--- config.mk ---
export PLATFORM = ihp-sg13g2
export DESIGN_NAME = simon_seq_engine_flat
export DESIGN_NICKNAME = d
export VERILOG_FILES = /design/src/rtl/simon_seq_engine_if.sv /design/src/rtl/simon_seq_engine.sv /design/src/flat_wrapper.sv
export SDC_FILE = /design/constraint.sdc
export NUM_CORES = 1
export LEC_CHECK = 0
export ABC_AREA = 0
export BUFFER_PORTS_ARGS = -buffer_cell sg13g2_buf_4
export CORE_UTILIZATION = 38
export DETAILED_ROUTE_END_ITERATION = 6
export PLACE_DENSITY = 0.64
export SLEW_MARGIN = 20
export SYNTH_ARGS = -nofsm -noshare
export SYNTH_HDL_FRONTEND = slang
export SYNTH_SLANG_ARGS = --single-unit
--- constraint.sdc ---
create_clock -name clk -period 1.95 [get_ports clk]
set_clock_uncertainty 0.2 [all_clocks]
set_input_delay 0.195 -clock clk [delete_from_list [all_inputs] [get_ports clk]]
set_output_delay 0.195 -clock clk [all_outputs]
set_load 0.05 [all_outputs]
--- src/rtl/simon_seq_engine_if.sv ---
// Simon Says engine bus: game control inputs and display/status outputs.
// The board side (master) drives start/seed/btn; the engine (slave) drives the rest.
interface simon_seq_engine_if #(
    parameter int N_COLOURS = 4,
    parameter int MAX_LEN   = 16,
    parameter int LFSR_W    = 8
);
    localparam int LW = $clog2(MAX_LEN + 1);

    logic                 start;
    logic [LFSR_W-1:0]    seed;
    logic [N_COLOURS-1:0] btn;
    logic [N_COLOURS-1:0] led;
    logic [LW-1:0]        level;
    logic [2:0]           state;
    logic                 win;
    logic                 lose;

    modport master (
        output start, seed, btn,
        input  led, level, state, win, lose
    );

    modport slave (
        input  start, seed, btn,
        output led, level, state, win, lose
    );
endinterface

--- src/rtl/simon_seq_engine.sv ---
// Simon Says sequence engine: LFSR colour generation, playback on LEDs,
// and checking of player presses with an optional per-press timeout.
module simon_seq_engine #(
    parameter int               N_COLOURS      = 4,
    parameter int               MAX_LEN        = 16,
    parameter int               LFSR_W         = 8,
    parameter logic [LFSR_W-1:0] LFSR_TAPS     = 8'hB8,
    parameter int               SHOW_CYCLES    = 8,
    parameter int               GAP_CYCLES     = 4,
    parameter int               TIMEOUT_CYCLES = 0
) (
    input logic               clk,
    input logic               rst_n,
    simon_seq_engine_if.slave bus
);
    localparam int CW   = $clog2(N_COLOURS);
    localparam int LW   = $clog2(MAX_LEN + 1);
    localparam int AW   = (MAX_LEN > 1) ? $clog2(MAX_LEN) : 1;
    localparam int T1   = (SHOW_CYCLES > GAP_CYCLES) ? SHOW_CYCLES : GAP_CYCLES;
    localparam int TMAX = (T1 > TIMEOUT_CYCLES) ? T1 : TIMEOUT_CYCLES;
    localparam int TW   = $clog2(TMAX + 1);

    typedef enum logic [2:0] {
        S_IDLE     = 3'd0,
        S_APPEND   = 3'd1,
        S_SHOW_ON  = 3'd2,
        S_SHOW_OFF = 3'd3,
        S_INPUT    = 3'd4,
        S_WIN      = 3'd5,
        S_LOSE     = 3'd6
    } state_e;

    state_e               state_q, state_d;
    logic [LFSR_W-1:0]    lfsr_q, lfsr_d;
    logic [LW-1:0]        len_q, len_d;
    logic [LW-1:0]        idx_q, idx_d;
    logic [TW-1:0]        timer_q, timer_d;
    logic [CW-1:0]        seq_q [MAX_LEN];
    logic [CW-1:0]        seq_d [MAX_LEN];
    logic [N_COLOURS-1:0] btn_prev_q, btn_prev_d;

    logic [N_COLOURS-1:0] exp_led;
    logic                 press;
    logic                 is_last;

    function automatic logic [N_COLOURS-1:0] onehot(input logic [CW-1:0] c);
        logic [N_COLOURS-1:0] v;
        v    = '0;
        v[c] = 1'b1;
        return v;
    endfunction

    assign exp_led = onehot(seq_q[idx_q[AW-1:0]]);
    assign press   = (bus.btn != '0) && (btn_prev_q == '0);
    assign is_last = (idx_q == len_q - LW'(1));

    // Next-state logic: game flow, sequence growth, playback and press checking.
    always_comb begin
        state_d    = state_q;
        lfsr_d     = lfsr_q;
        len_d      = len_q;
        idx_d      = idx_q;
        timer_d    = timer_q;
        seq_d      = seq_q;
        btn_prev_d = bus.btn;

        case (state_q)
            S_IDLE, S_WIN, S_LOSE: begin
                if (bus.start) begin
                    lfsr_d  = (bus.seed == '0) ? '1 : bus.seed;
                    len_d   = '0;
                    state_d = S_APPEND;
                end
            end
            S_APPEND: begin
                seq_d[len_q[AW-1:0]] = lfsr_q[CW-1:0];
                len_d   = len_q + LW'(1);
                lfsr_d  = lfsr_q[0] ? ((lfsr_q >> 1) ^ LFSR_TAPS) : (lfsr_q >> 1);
                idx_d   = '0;
                timer_d = '0;
                state_d = S_SHOW_ON;
            end
            S_SHOW_ON: begin
                if (timer_q == TW'(SHOW_CYCLES - 1)) begin
                    timer_d = '0;
                    state_d = S_SHOW_OFF;
                end else begin
                    timer_d = timer_q + TW'(1);
                end
            end
            S_SHOW_OFF: begin
                if (timer_q == TW'(GAP_CYCLES - 1)) begin
                    timer_d = '0;
                    if (is_last) begin
                        idx_d   = '0;
                        state_d = S_INPUT;
                    end else begin
                        idx_d   = idx_q + LW'(1);
                        state_d = S_SHOW_ON;
                    end
                end else begin
                    timer_d = timer_q + TW'(1);
                end
            end
            S_INPUT: begin
                if (press) begin
                    timer_d = '0;
                    if (bus.btn == exp_led) begin
                        if (is_last) begin
                            state_d = (len_q == LW'(MAX_LEN)) ? S_WIN : S_APPEND;
                        end else begin
                            idx_d = idx_q + LW'(1);
                        end
                    end else begin
                        state_d = S_LOSE;
                    end
                end else if (TIMEOUT_CYCLES > 0) begin
                    if (timer_q == TW'(TIMEOUT_CYCLES - 1)) begin
                        state_d = S_LOSE;
                    end else begin
                        timer_d = timer_q + TW'(1);
                    end
                end
            end
            default: state_d = S_IDLE;
        endcase
    end

    // State registers with synchronous active-low reset.
    always_ff @(posedge clk) begin
        if (!rst_n) begin
            state_q    <= S_IDLE;
            lfsr_q     <= '1;
            len_q      <= '0;
            idx_q      <= '0;
            timer_q    <= '0;
            seq_q      <= '{default: '0};
            btn_prev_q <= '0;
        end else begin
            state_q    <= state_d;
            lfsr_q     <= lfsr_d;
            len_q      <= len_d;
            idx_q      <= idx_d;
            timer_q    <= timer_d;
            seq_q      <= seq_d;
            btn_prev_q <= btn_prev_d;
        end
    end

    assign bus.led   = (state_q == S_SHOW_ON) ? exp_led : '0;
    assign bus.level = len_q;
    assign bus.state = state_q;
    assign bus.win   = (state_q == S_WIN);
    assign bus.lose  = (state_q == S_LOSE);
endmodule
--- src/flat_wrapper.sv ---
// flat-port wrapper written by rule: the top's interface ports become plain ports
module simon_seq_engine_flat 
#(
    parameter int               N_COLOURS      = 4,
    parameter int               MAX_LEN        = 16,
    parameter int               LFSR_W         = 8,
    parameter logic [LFSR_W-1:0] LFSR_TAPS     = 8'hB8,
    parameter int               SHOW_CYCLES    = 8,
    parameter int               GAP_CYCLES     = 4,
    parameter int               TIMEOUT_CYCLES = 0
)
  (clk, rst_n, bus_start, bus_seed, bus_btn, bus_led, bus_level, bus_state, bus_win, bus_lose);
  simon_seq_engine_if #(.N_COLOURS(N_COLOURS), .MAX_LEN(MAX_LEN), .LFSR_W(LFSR_W)) bus_i ();
  input logic clk;
  input logic rst_n;
  input wire logic [$bits(bus_i.start)-1:0] bus_start;
  input wire logic [$bits(bus_i.seed)-1:0] bus_seed;
  input wire logic [$bits(bus_i.btn)-1:0] bus_btn;
  output wire logic [$bits(bus_i.led)-1:0] bus_led;
  output wire logic [$bits(bus_i.level)-1:0] bus_level;
  output wire logic [$bits(bus_i.state)-1:0] bus_state;
  output wire logic [$bits(bus_i.win)-1:0] bus_win;
  output wire logic [$bits(bus_i.lose)-1:0] bus_lose;
  assign bus_i.start = bus_start;
  assign bus_i.seed = bus_seed;
  assign bus_i.btn = bus_btn;
  assign bus_led = bus_i.led;
  assign bus_level = bus_i.level;
  assign bus_state = bus_i.state;
  assign bus_win = bus_i.win;
  assign bus_lose = bus_i.lose;
  simon_seq_engine #(.N_COLOURS(N_COLOURS), .MAX_LEN(MAX_LEN), .LFSR_W(LFSR_W), .LFSR_TAPS(LFSR_TAPS), .SHOW_CYCLES(SHOW_CYCLES), .GAP_CYCLES(GAP_CYCLES), .TIMEOUT_CYCLES(TIMEOUT_CYCLES)) u_core (.clk(clk), .rst_n(rst_n), .bus(bus_i));
endmodule
==> flow_summary.ini, run 1 <==
[status]
outcome = finished, violations left
violations = fanout limit, setup timing

[critical_path]
ff2ff_path_depth = 9
r2r_slack_ns = 0.13
crit_type = reg2out
cp_slowest_stage_delay_ns = 0.23
r2r-start = u_core.idx_q[0]$_SDFFE_PN0P_
cp_data_required_time_ns = 1.55
timing.rr.end = u_core.idx_q[0]$_SDFFE_PN0P_
critPathCaptureType = primary output
cp.arrival_ns = 1.56
cp_cell_sequence = buf_8 > buf_1 > mux4_1 > mux4_1 > buf_2 > nor4_2 > buf_8
cp_max_fo = 7
crit_slowest_cell = mux4_1
start_kind = register

[logic_synthesis]
ys.flop_type = dfrbpq_1
yosysMostFrequentCell = dfrbpq_1
synth_cell_type_count = 29
yosysTopAreaCell = dfrbpq_1
synth.avg_cell_area_um2 = 15.1
synth-warning-count = 1
ys_seq_elements = 61
syn-instance-count = 440
synth.area.top_cells = dfrbpq_1, a21oi_1, nand2_1
synth_area_um2 = 6630
ys_top_cells_by_count = dfrbpq_1, nand2_1, a21oi_1
yosysTopAreaCellShare_pct = 45.1
ys_seq_area_share_pct = 45.1

[timing]
drv_slew = 0
clock.fmax_mhz = 510
drv_fanout = 1
slew_headroom_pct = 82.6
tightest_slew_ns = 0.436
rsz0062_at_grt = yes
setup_slack_ns = -0.00972
finalHoldViolations = 0
setup_violations = 1
fin_crit_sh_pct = 100
min_period_ns = 1.96

[detailed_routing]
drt-vias-per-instance = 5.84
ant_nets = 0
vias = 3374
routed_wl_um = 12800
firstDrtPassIters = 4
wl_per_cell_um = 22.1
drcViolationCount = 0
drt-initial-drc-count = 195

[place]
numPortBuffers = 28
hpwlAfterDp_um = 9830
place_congestion = 0.477

[grt]
grt_pass1_wl_um = 20300
grt_usage_pct = 6.34
gr-total-overflow = 0
antenna_found_initial = 0
grt_pass1_vias = 3228
grt_max_degree = 17

[power]
powerDensity_nw_per_um2 = 452
leakage_nw = 580
p_sw_share_pct = 24.7
clkPwrFrac_pct = 26.3
power_switching_mw = 0.924
ir_drop_uv = 5100
power.total_mw = 3.75
p_int_mw = 2.82
combPwrFrac_pct = 23.3
seq_power_share_pct = 50.4

[worst_hold_path]
hold_depth = 5
min_to = u_core.lfsr_q[5]$_SDFFE_PN1P_
hold_path.class = in2reg
hp-start = bus_seed[5]

[clocking]
cts_max_level = 4
clk_latency_ns = 0.33
clk_path_buf_depth = 2
clock_sinks = 61
cts_tree = built
clockRootBuffer = buf_4
cts_buffers = 17
clk_pin_slew_worst_paths_ns = 0.03

[final_layout]
nets = 592
fill_cells = 998
syn_to_final_growth_pct = 25.0
n_antenna_cell = 0
layout-drive-gt1-share_pct = 10.6
fin_util_pct = 49.0

[die]
start_util_pct = 39.2
dieArea_um2 = 27900
chipWidth_um = 167
tapCellCount = 0
die_y_um = 167
num_rows = 34
core-area_um2 = 16900
io_pins = 29

[job]
max_cap_viol_count = 0
-- critical path: cells and delay by family, from the launching register on --
kind | cells | cell delay [ns]
mux | 2 | 0.45
buf+inv | 4 | 0.42
flops | 1 | 0.21
simple gates | 1 | 0.16
-- placed cells by master, fill, tap and decap left out, types with 3 or more instances in the layout --
| master | instances |
|---|---|
| xnor2_1 | 4 |
| nor2b_1 | 3 |
| a21oi_1 | 49 |
| dlygate4sd3_1 | 12 |
| a22oi_1 | 8 |
| a221oi_1 | 8 |
| buf_1 | 44 |
| buf_8 | 22 |
| inv_1 | 29 |
| buf_4 | 28 |
| buf_2 | 4 |
| o21ai_1 | 43 |
| mux2_1 | 3 |
| xor2_1 | 3 |
| dfrbpq_1 | 59 |
| nand4_1 | 3 |
| nand2_1 | 56 |
| nor4_1 | 14 |
| or2_1 | 3 |
| mux4_1 | 10 |
| nor2_1 | 44 |
| nand3_1 | 5 |
| nand2b_1 | 22 |
| tiehi | 61 |
| and2_1 | 15 |
| a21o_1 | 7 |
| nor3_1 | 6 |
-- worst max path at each step --
stage	slack [ns]	cells after the start	end	from
detailed placement	0.11	9	u_core.idx_q[4]$_SDFFE_PN0P_	u_core.idx_q[0]$_SDFFE_PN0P_
CTS	-0.003	8	bus_led[0]	u_core.idx_q[0]$_SDFFE_PN0P_
floorplan	0.01	7	bus_led[0]	u_core.idx_q[0]$_SDFFE_PN0P_
global placement	0.14	9	u_core.idx_q[4]$_SDFFE_PN0P_	u_core.idx_q[0]$_SDFFE_PN0P_
global route	-0.11	8	bus_led[0]	u_core.idx_q[0]$_SDFFE_PN0P_
finish	-0.01	7	bus_led[0]	u_core.idx_q[0]$_SDFFE_PN0P_
-- routing by layer --
metal	routed length, um	up-vias	global-route usage (%)
Metal1	-	1791	-
Metal2	7170	1512	16.9
Metal3	5300	71	9.40
Metal4	308	0	0
Metal5	0	-	0
-- kinds of logic (layout without fill, tap and decap cells) --
kind of cell | Yosys count | count (layout) | share of synthesized area, %
compound gates | 116 | 116 | 17.1
buf+inv | 61 | 139 | 6.73
other cells | 1 | 61 | 0.109
mux | 13 | 13 | 6.57
flops | 61 | 61 | 45.1
simple gates | 181 | 181 | 22.9
xor+xnor | 7 | 7 | 1.53
-- through the flow --
stage | setup slack, ns | std cells | hold WS, ns | TNS, ns | cell area [um2]
4_1_cts | -0.00280 | 567 | 0.0297 | -0.00280 | 8140
3_3_place_gp | 0.137 | 534 | 0.101 | 0 | 7480
6_report | -0.00972 | 578 | 0.0437 | -0.00972 | 8290
2_1_floorplan | 0.0112 | 500 | 0.0826 | 0 | 7070
5_1_grt | -0.114 | 578 | 0.0265 | -0.352 | 8290
3_5_place_dp | 0.109 | 534 | 0.101 | 0 | 7480
-- final cells by class --
class / count / area, um2 / share of cell area (%)
Multi-Input combinational cell: 317 / 3220 / 38.8
Timing Repair Buffer: 93 / 1090 / 13.1
Clock buffer: 17 / 392 / 4.73
Clock inverter: 3 / 16.3 / 0.197
Tie cell: 61 / 443 / 5.34
Sequential cell: 61 / 2990 / 36.1
Inverter: 26 / 142 / 1.71
-- registers in the layout, indices dropped and copies added, names as in the netlist --
signal and flops:
u_core.idx_q 5, u_core.timer_q 4, u_core.seq_q 32, u_core.bus.level 5, u_core.lfsr_q 8, u_core.bus.state 3
u_core.btn_prev_q 4
-- repair_timing --
action	4_1_cts	5_1_grt
setup endpoints to repair	4	9
endpoints found under the hold margin	13	0
hold buffers	12	0
setup buffers	1	12
gates cloned	0	0
pin swaps	2	3
gates resized for setup	7	8
-- power groups by stage --
stage,Clock (mW),Combinational [mW],Sequential [mW]
2_1_floorplan,0,0.591,1.90
6_report,0.986,0.874,1.89
4_1_cts,0.999,0.845,1.89
3_5_place_dp,0,0.809,1.90
3_3_place_gp,0,0.802,1.90
5_1_grt,1.06,0.966,1.90
Power figures use the tool's default switching activity.
==> run 2: changes to the inputs <==
CTS_BUF_LIST = sg13g2_buf_8   (was default)
SLEW_MARGIN = 25   (was 20)
==> flow_summary.ini, run 2 (same netlist as run 1, synthesis figures left out) <==
[die]
start_util_pct = 39.2
chipWidth_um = 167
io_pins = 29
core-area_um2 = 16900
tapCellCount = 0
num_rows = 34
dieArea_um2 = 27900
die_y_um = 167

[place]
placed_area_um2 = 7480
numPortBuffers = 28
detailedPlace.worstSlack_ns = 0.109
hpwlAfterDp_um = 9830
place_congestion = 0.477
dp.cells = 534

[detailed_routing]
drt-initial-drc-count = 183
routed_wl_um = 12600
firstDrtPassIters = 4
drt-vias-per-instance = 5.83
ant_nets = 0
vias = 3288
drcViolationCount = 0
wl_per_cell_um = 22.4

[timing]
clock.fmax_mhz = 543
drv_fanout = 1
setup_slack_ns = 0.108
fin_crit_sh_pct = 94.4
min_period_ns = 1.84
finalHoldViolations = 0
drv_slew = 0
hold-worst-slack_ns = 0.0439
tightest_slew_ns = 0.437
slew_headroom_pct = 82.6
setup_violations = 0

[power]
ir_drop_uv = 5040
leakage_nw = 589
combPwrFrac_pct = 22.5
seq_power_share_pct = 50.7
power.total_mw = 3.73
clkPwrFrac_pct = 26.8
power_switching_mw = 0.914
powerDensity_nw_per_um2 = 462
p_int_mw = 2.81
p_sw_share_pct = 24.5

[critical_path]
crit_type = reg2out
start_kind = register
cp.arrival_ns = 1.45
cp_max_fo = 4
critPathCaptureType = primary output
startpoint = u_core.idx_q[0]$_SDFFE_PN0P_
r2r-start = u_core.idx_q[0]$_SDFFE_PN0P_
cp_data_required_time_ns = 1.55

[clocking]
clk_path_buf_depth = 2
clk_pin_slew_worst_paths_ns = 0.03
cts_buffers = 17
clock_sinks = 61
clk_latency_ns = 0.22
cts_tree = built
cts_max_level = 4
clockRootBuffer = buf_8

[final_layout]
fin_cells = 564
final_area_um2 = 8070
n_antenna_cell = 0
final_cell_mix = tiehi, dfrbpq_1, nand2_1, a21oi_1, nor2_1
nets = 578
largest_register = u_core.seq_q
largest_register_ffs = 32
top_regs = u_core.seq_q x32, u_core.lfsr_q x8
syn_to_final_growth_pct = 21.8
layout-drive-gt1-share_pct = 9.93
final_common_cell = tiehi

[grt]
gr-total-overflow = 0
grt_pass1_vias = 3201
antenna_found_initial = 0
grt_max_degree = 17
grt_usage_pct = 6.29
grt_pass1_wl_um = 20100

[worst_hold_path]
hp-start = bus_seed[7]
hold_path.class = in2reg

[status]
outcome = finished, violations left
violations = fanout limit

[job]
max_cap_viol_count = 0
-- run 2: power by group through the flow --
stage               clock network, mW  logic [mW]  registers [mW]
detailed placement                  0       0.809            1.90
global placement                    0       0.802            1.90
floorplan                           0       0.591            1.90
global route                     1.07       0.931            1.90
finish                          0.998       0.839            1.89
CTS                              1.01       0.824            1.89
-- run 2: what timing repair did --
item | in CTS | in global routing
resized for setup | 3 | 6
cloned | 0 | 0
pin swaps | 1 | 4
setup endpoints to repair | 1 | 7
endpoints found under the hold margin | 5 | 0
hold buffers | 5 | 0
setup buffers | 1 | 4
-- run 2: metrics by stage --
step           util [%]  TNS, ns
2_1_floorplan         -        0
3_5_place_dp       44.3        0
6_report           47.8        0
4_1_cts            47.4        0
5_1_grt            47.8  -0.0152
3_3_place_gp       44.3        0
-- run 2: worst max-delay path, cell delays in order (launching register included) --
cell and delay (ns):
dfrbpq_2 0.20, buf_4 0.12, mux4_1 0.22, o21ai_1 0.10, a21o_1 0.13, nand3_1 0.08
buf_2 0.12, nor4_2 0.12, buf_8 0.13
-- run 2: layer usage --
metal	track usage, %	up-vias	routed length [um]
Metal1	-	1758	-
Metal3	9.40	55	5300
Metal4	0	0	335
Metal2	16.6	1475	6990
Metal5	0	-	0
-- run 2: worst paths after layout --
check	to	slack (ns)	depth (start not counted)
worst max-delay path	bus_led[0]	0.11	8
worst min-delay path	u_core.lfsr_q[7]$_SDFFE_PN1P_	0.04	5
worst max register to register	u_core.idx_q[0]$_SDFFE_PN0P_	0.12	11
worst min register to register	u_core.seq_q[26]$_SDFFE_PN0P_	0.11	2
-- run 2: cell type report --
type,count,area (um2)
Multi-Input combinational cell,317,3210
Inverter,26,142
Clock inverter,3,16.3
Clock buffer,17,401
Timing Repair Buffer,79,867
Fill cell,1013,8830
Tie cell,61,443
Sequential cell,61,2990
==> run 3: changes to the inputs <==
CORE_MARGIN = 22   (was default)
CTS_CLUSTER_SIZE = 4   (was default)
==> flow_summary.ini, run 3 (same netlist as run 1, synthesis figures left out) <==
[final_layout]
final_cell_mix = tiehi, dfrbpq_1, nand2_1, a21oi_1, nor2_1
layout-drive-gt1-share_pct = 9.36
final_common_cell = tiehi
largest_register_ffs = 32
fin_util_pct = 47.5
fin_cells = 566
top_regs = u_core.seq_q x32, u_core.lfsr_q x8
largest_register = u_core.seq_q
n_antenna_cell = 0
syn_to_final_growth_pct = 21.5
nets = 580

[power]
ir_drop_uv = 6190
seq_power_share_pct = 50.6
p_sw_share_pct = 24.9
clkPwrFrac_pct = 27.0
p_int_mw = 2.80
combPwrFrac_pct = 22.4
power_switching_mw = 0.928
powerDensity_nw_per_um2 = 463
leakage_nw = 594

[place]
dp.cells = 539
detailedPlace.worstSlack_ns = -0.0164
hpwlAfterDp_um = 10100
numPortBuffers = 28
place_congestion = 0.485

[detailed_routing]
routed_wl_um = 13000
vias = 3273
ant_nets = 0
wl_per_cell_um = 23.0
firstDrtPassIters = 4
drt-vias-per-instance = 5.78
drcViolationCount = 0
drt-initial-drc-count = 129

[grt]
grtUsagemetal2_pct = 15.2
antenna_found_initial = 0
use_metal3_pct = 8.81
grt_pass1_vias = 3264
gr-total-overflow = 0
grt_usage_pct = 5.85
grt_pass1_wl_um = 20600
grt_max_degree = 17
gr-usage-metal4_pct = 0.220
grt-busiest-layer = Metal2

[die]
num_rows = 34
io_pins = 29
dieArea_um2 = 31000
start_util_pct = 39.1
tapCellCount = 0
die_y_um = 176
core-area_um2 = 17000
chipWidth_um = 176

[timing]
setup_violations = 0
finalHoldViolations = 0
clock.fmax_mhz = 538
tightest_slew_ns = 0.420
fin_crit_sh_pct = 95.2
rsz0062_at_grt = no
setup_slack_ns = 0.0927
slew_headroom_pct = 83.2
drv_slew = 0
drv_fanout = 1
min_period_ns = 1.86

[clocking]
clock_sinks = 61
clockRootBuffer = buf_8
clk_latency_ns = 0.23
cts_max_level = 4
cts_tree = built
cts_buffers = 17
clk_path_buf_depth = 2
clk_pin_slew_worst_paths_ns = 0.03

[critical_path]
crit_slowest_cell = mux4_1
cp.arrival_ns = 1.46
critPathCaptureType = primary output
path_buf_inv = 3
cp_cell_sequence = buf_1 > mux4_1 > mux4_1 > buf_1 > nor4_2 > buf_4
cp_data_required_time_ns = 1.55
cp_slowest_stage_delay_ns = 0.24
start_kind = register
crit_type = reg2out
crit_family = multiplexers
cp_max_fo = 4

[status]
violations = fanout limit
outcome = finished, violations left

[job]
max_cap_viol_count = 0

[worst_hold_path]
hold_path.class = in2reg
-- run 3: cell types whose count changed in the layout (fill, tap and decap cells not counted), sizes merged --
cell,change
buf,+2
-- run 3: stage by stage --
step	power, mW	TNS, ns	area (um2)	hold WS (ns)
3_3_place_gp	2.70	0	7520	0.101
4_1_cts	3.74	0	8030	0.0400
2_1_floorplan	2.49	0	7070	0.0826
5_1_grt	3.89	0	8060	0.0497
3_5_place_dp	2.72	-0.0164	7520	0.103
6_report	3.73	0	8060	0.0453
-- run 3: worst paths after layout --
path / startpoint / to / slack, ns / cells after the start
worst min register to register: u_core.timer_q[2]$_SDFFE_PN0P_ / u_core.timer_q[2]$_SDFFE_PN0P_ / 0.11 / 2
worst max-delay path: u_core.idx_q[0]$_SDFFE_PN0P_ / bus_led[0] / 0.09 / 6
worst min-delay path: bus_seed[7] / u_core.lfsr_q[7]$_SDFFE_PN1P_ / 0.05 / 5
worst max register to register: u_core.idx_q[0]$_SDFFE_PN0P_ / u_core.idx_q[4]$_SDFFE_PN0P_ / 0.10 / 9
-- run 3: per-layer routing --
layer	routed length, um	part of all wire [%]	vias up
Metal1	-	-	1761
Metal2	7270	56	1451
Metal5	0	0	-
Metal4	293	2.3	0
Metal3	5450	42	61
-- run 3: layout make-up --
type / instances / area (um2)
sequential: 61 / 2990
timing repair buffer: 81 / 865
clock buffer: 17 / 401
multi-input combinational: 317 / 3200
clock inverter: 3 / 16.3
inverter: 26 / 142
fill: 1029 / 8910
tie: 61 / 443
-- run 3: repair_timing --
item	in CTS	in global routing
setup buffers	0	2
hold buffers	5	0
gates resized for setup	4	1
endpoints found under the hold margin	5	0
setup endpoints to repair	3	1
pin swaps	1	0
-- run 3: worst min-delay path: stages --
cell	delay (ns)
buf_4	0.06
inv_1	0.03
a221oi_1	0.06
a21oi_1	0.04
nand2_1	0.04
-- run 3: power by group through the flow --
stage | combinational (mW) | clock [mW] | sequential, mW
2_1_floorplan | 0.591 | 0 | 1.90
3_3_place_gp | 0.803 | 0 | 1.90
3_5_place_dp | 0.815 | 0 | 1.90
4_1_cts | 0.826 | 1.02 | 1.89
5_1_grt | 0.917 | 1.08 | 1.90
6_report | 0.836 | 1.01 | 1.89
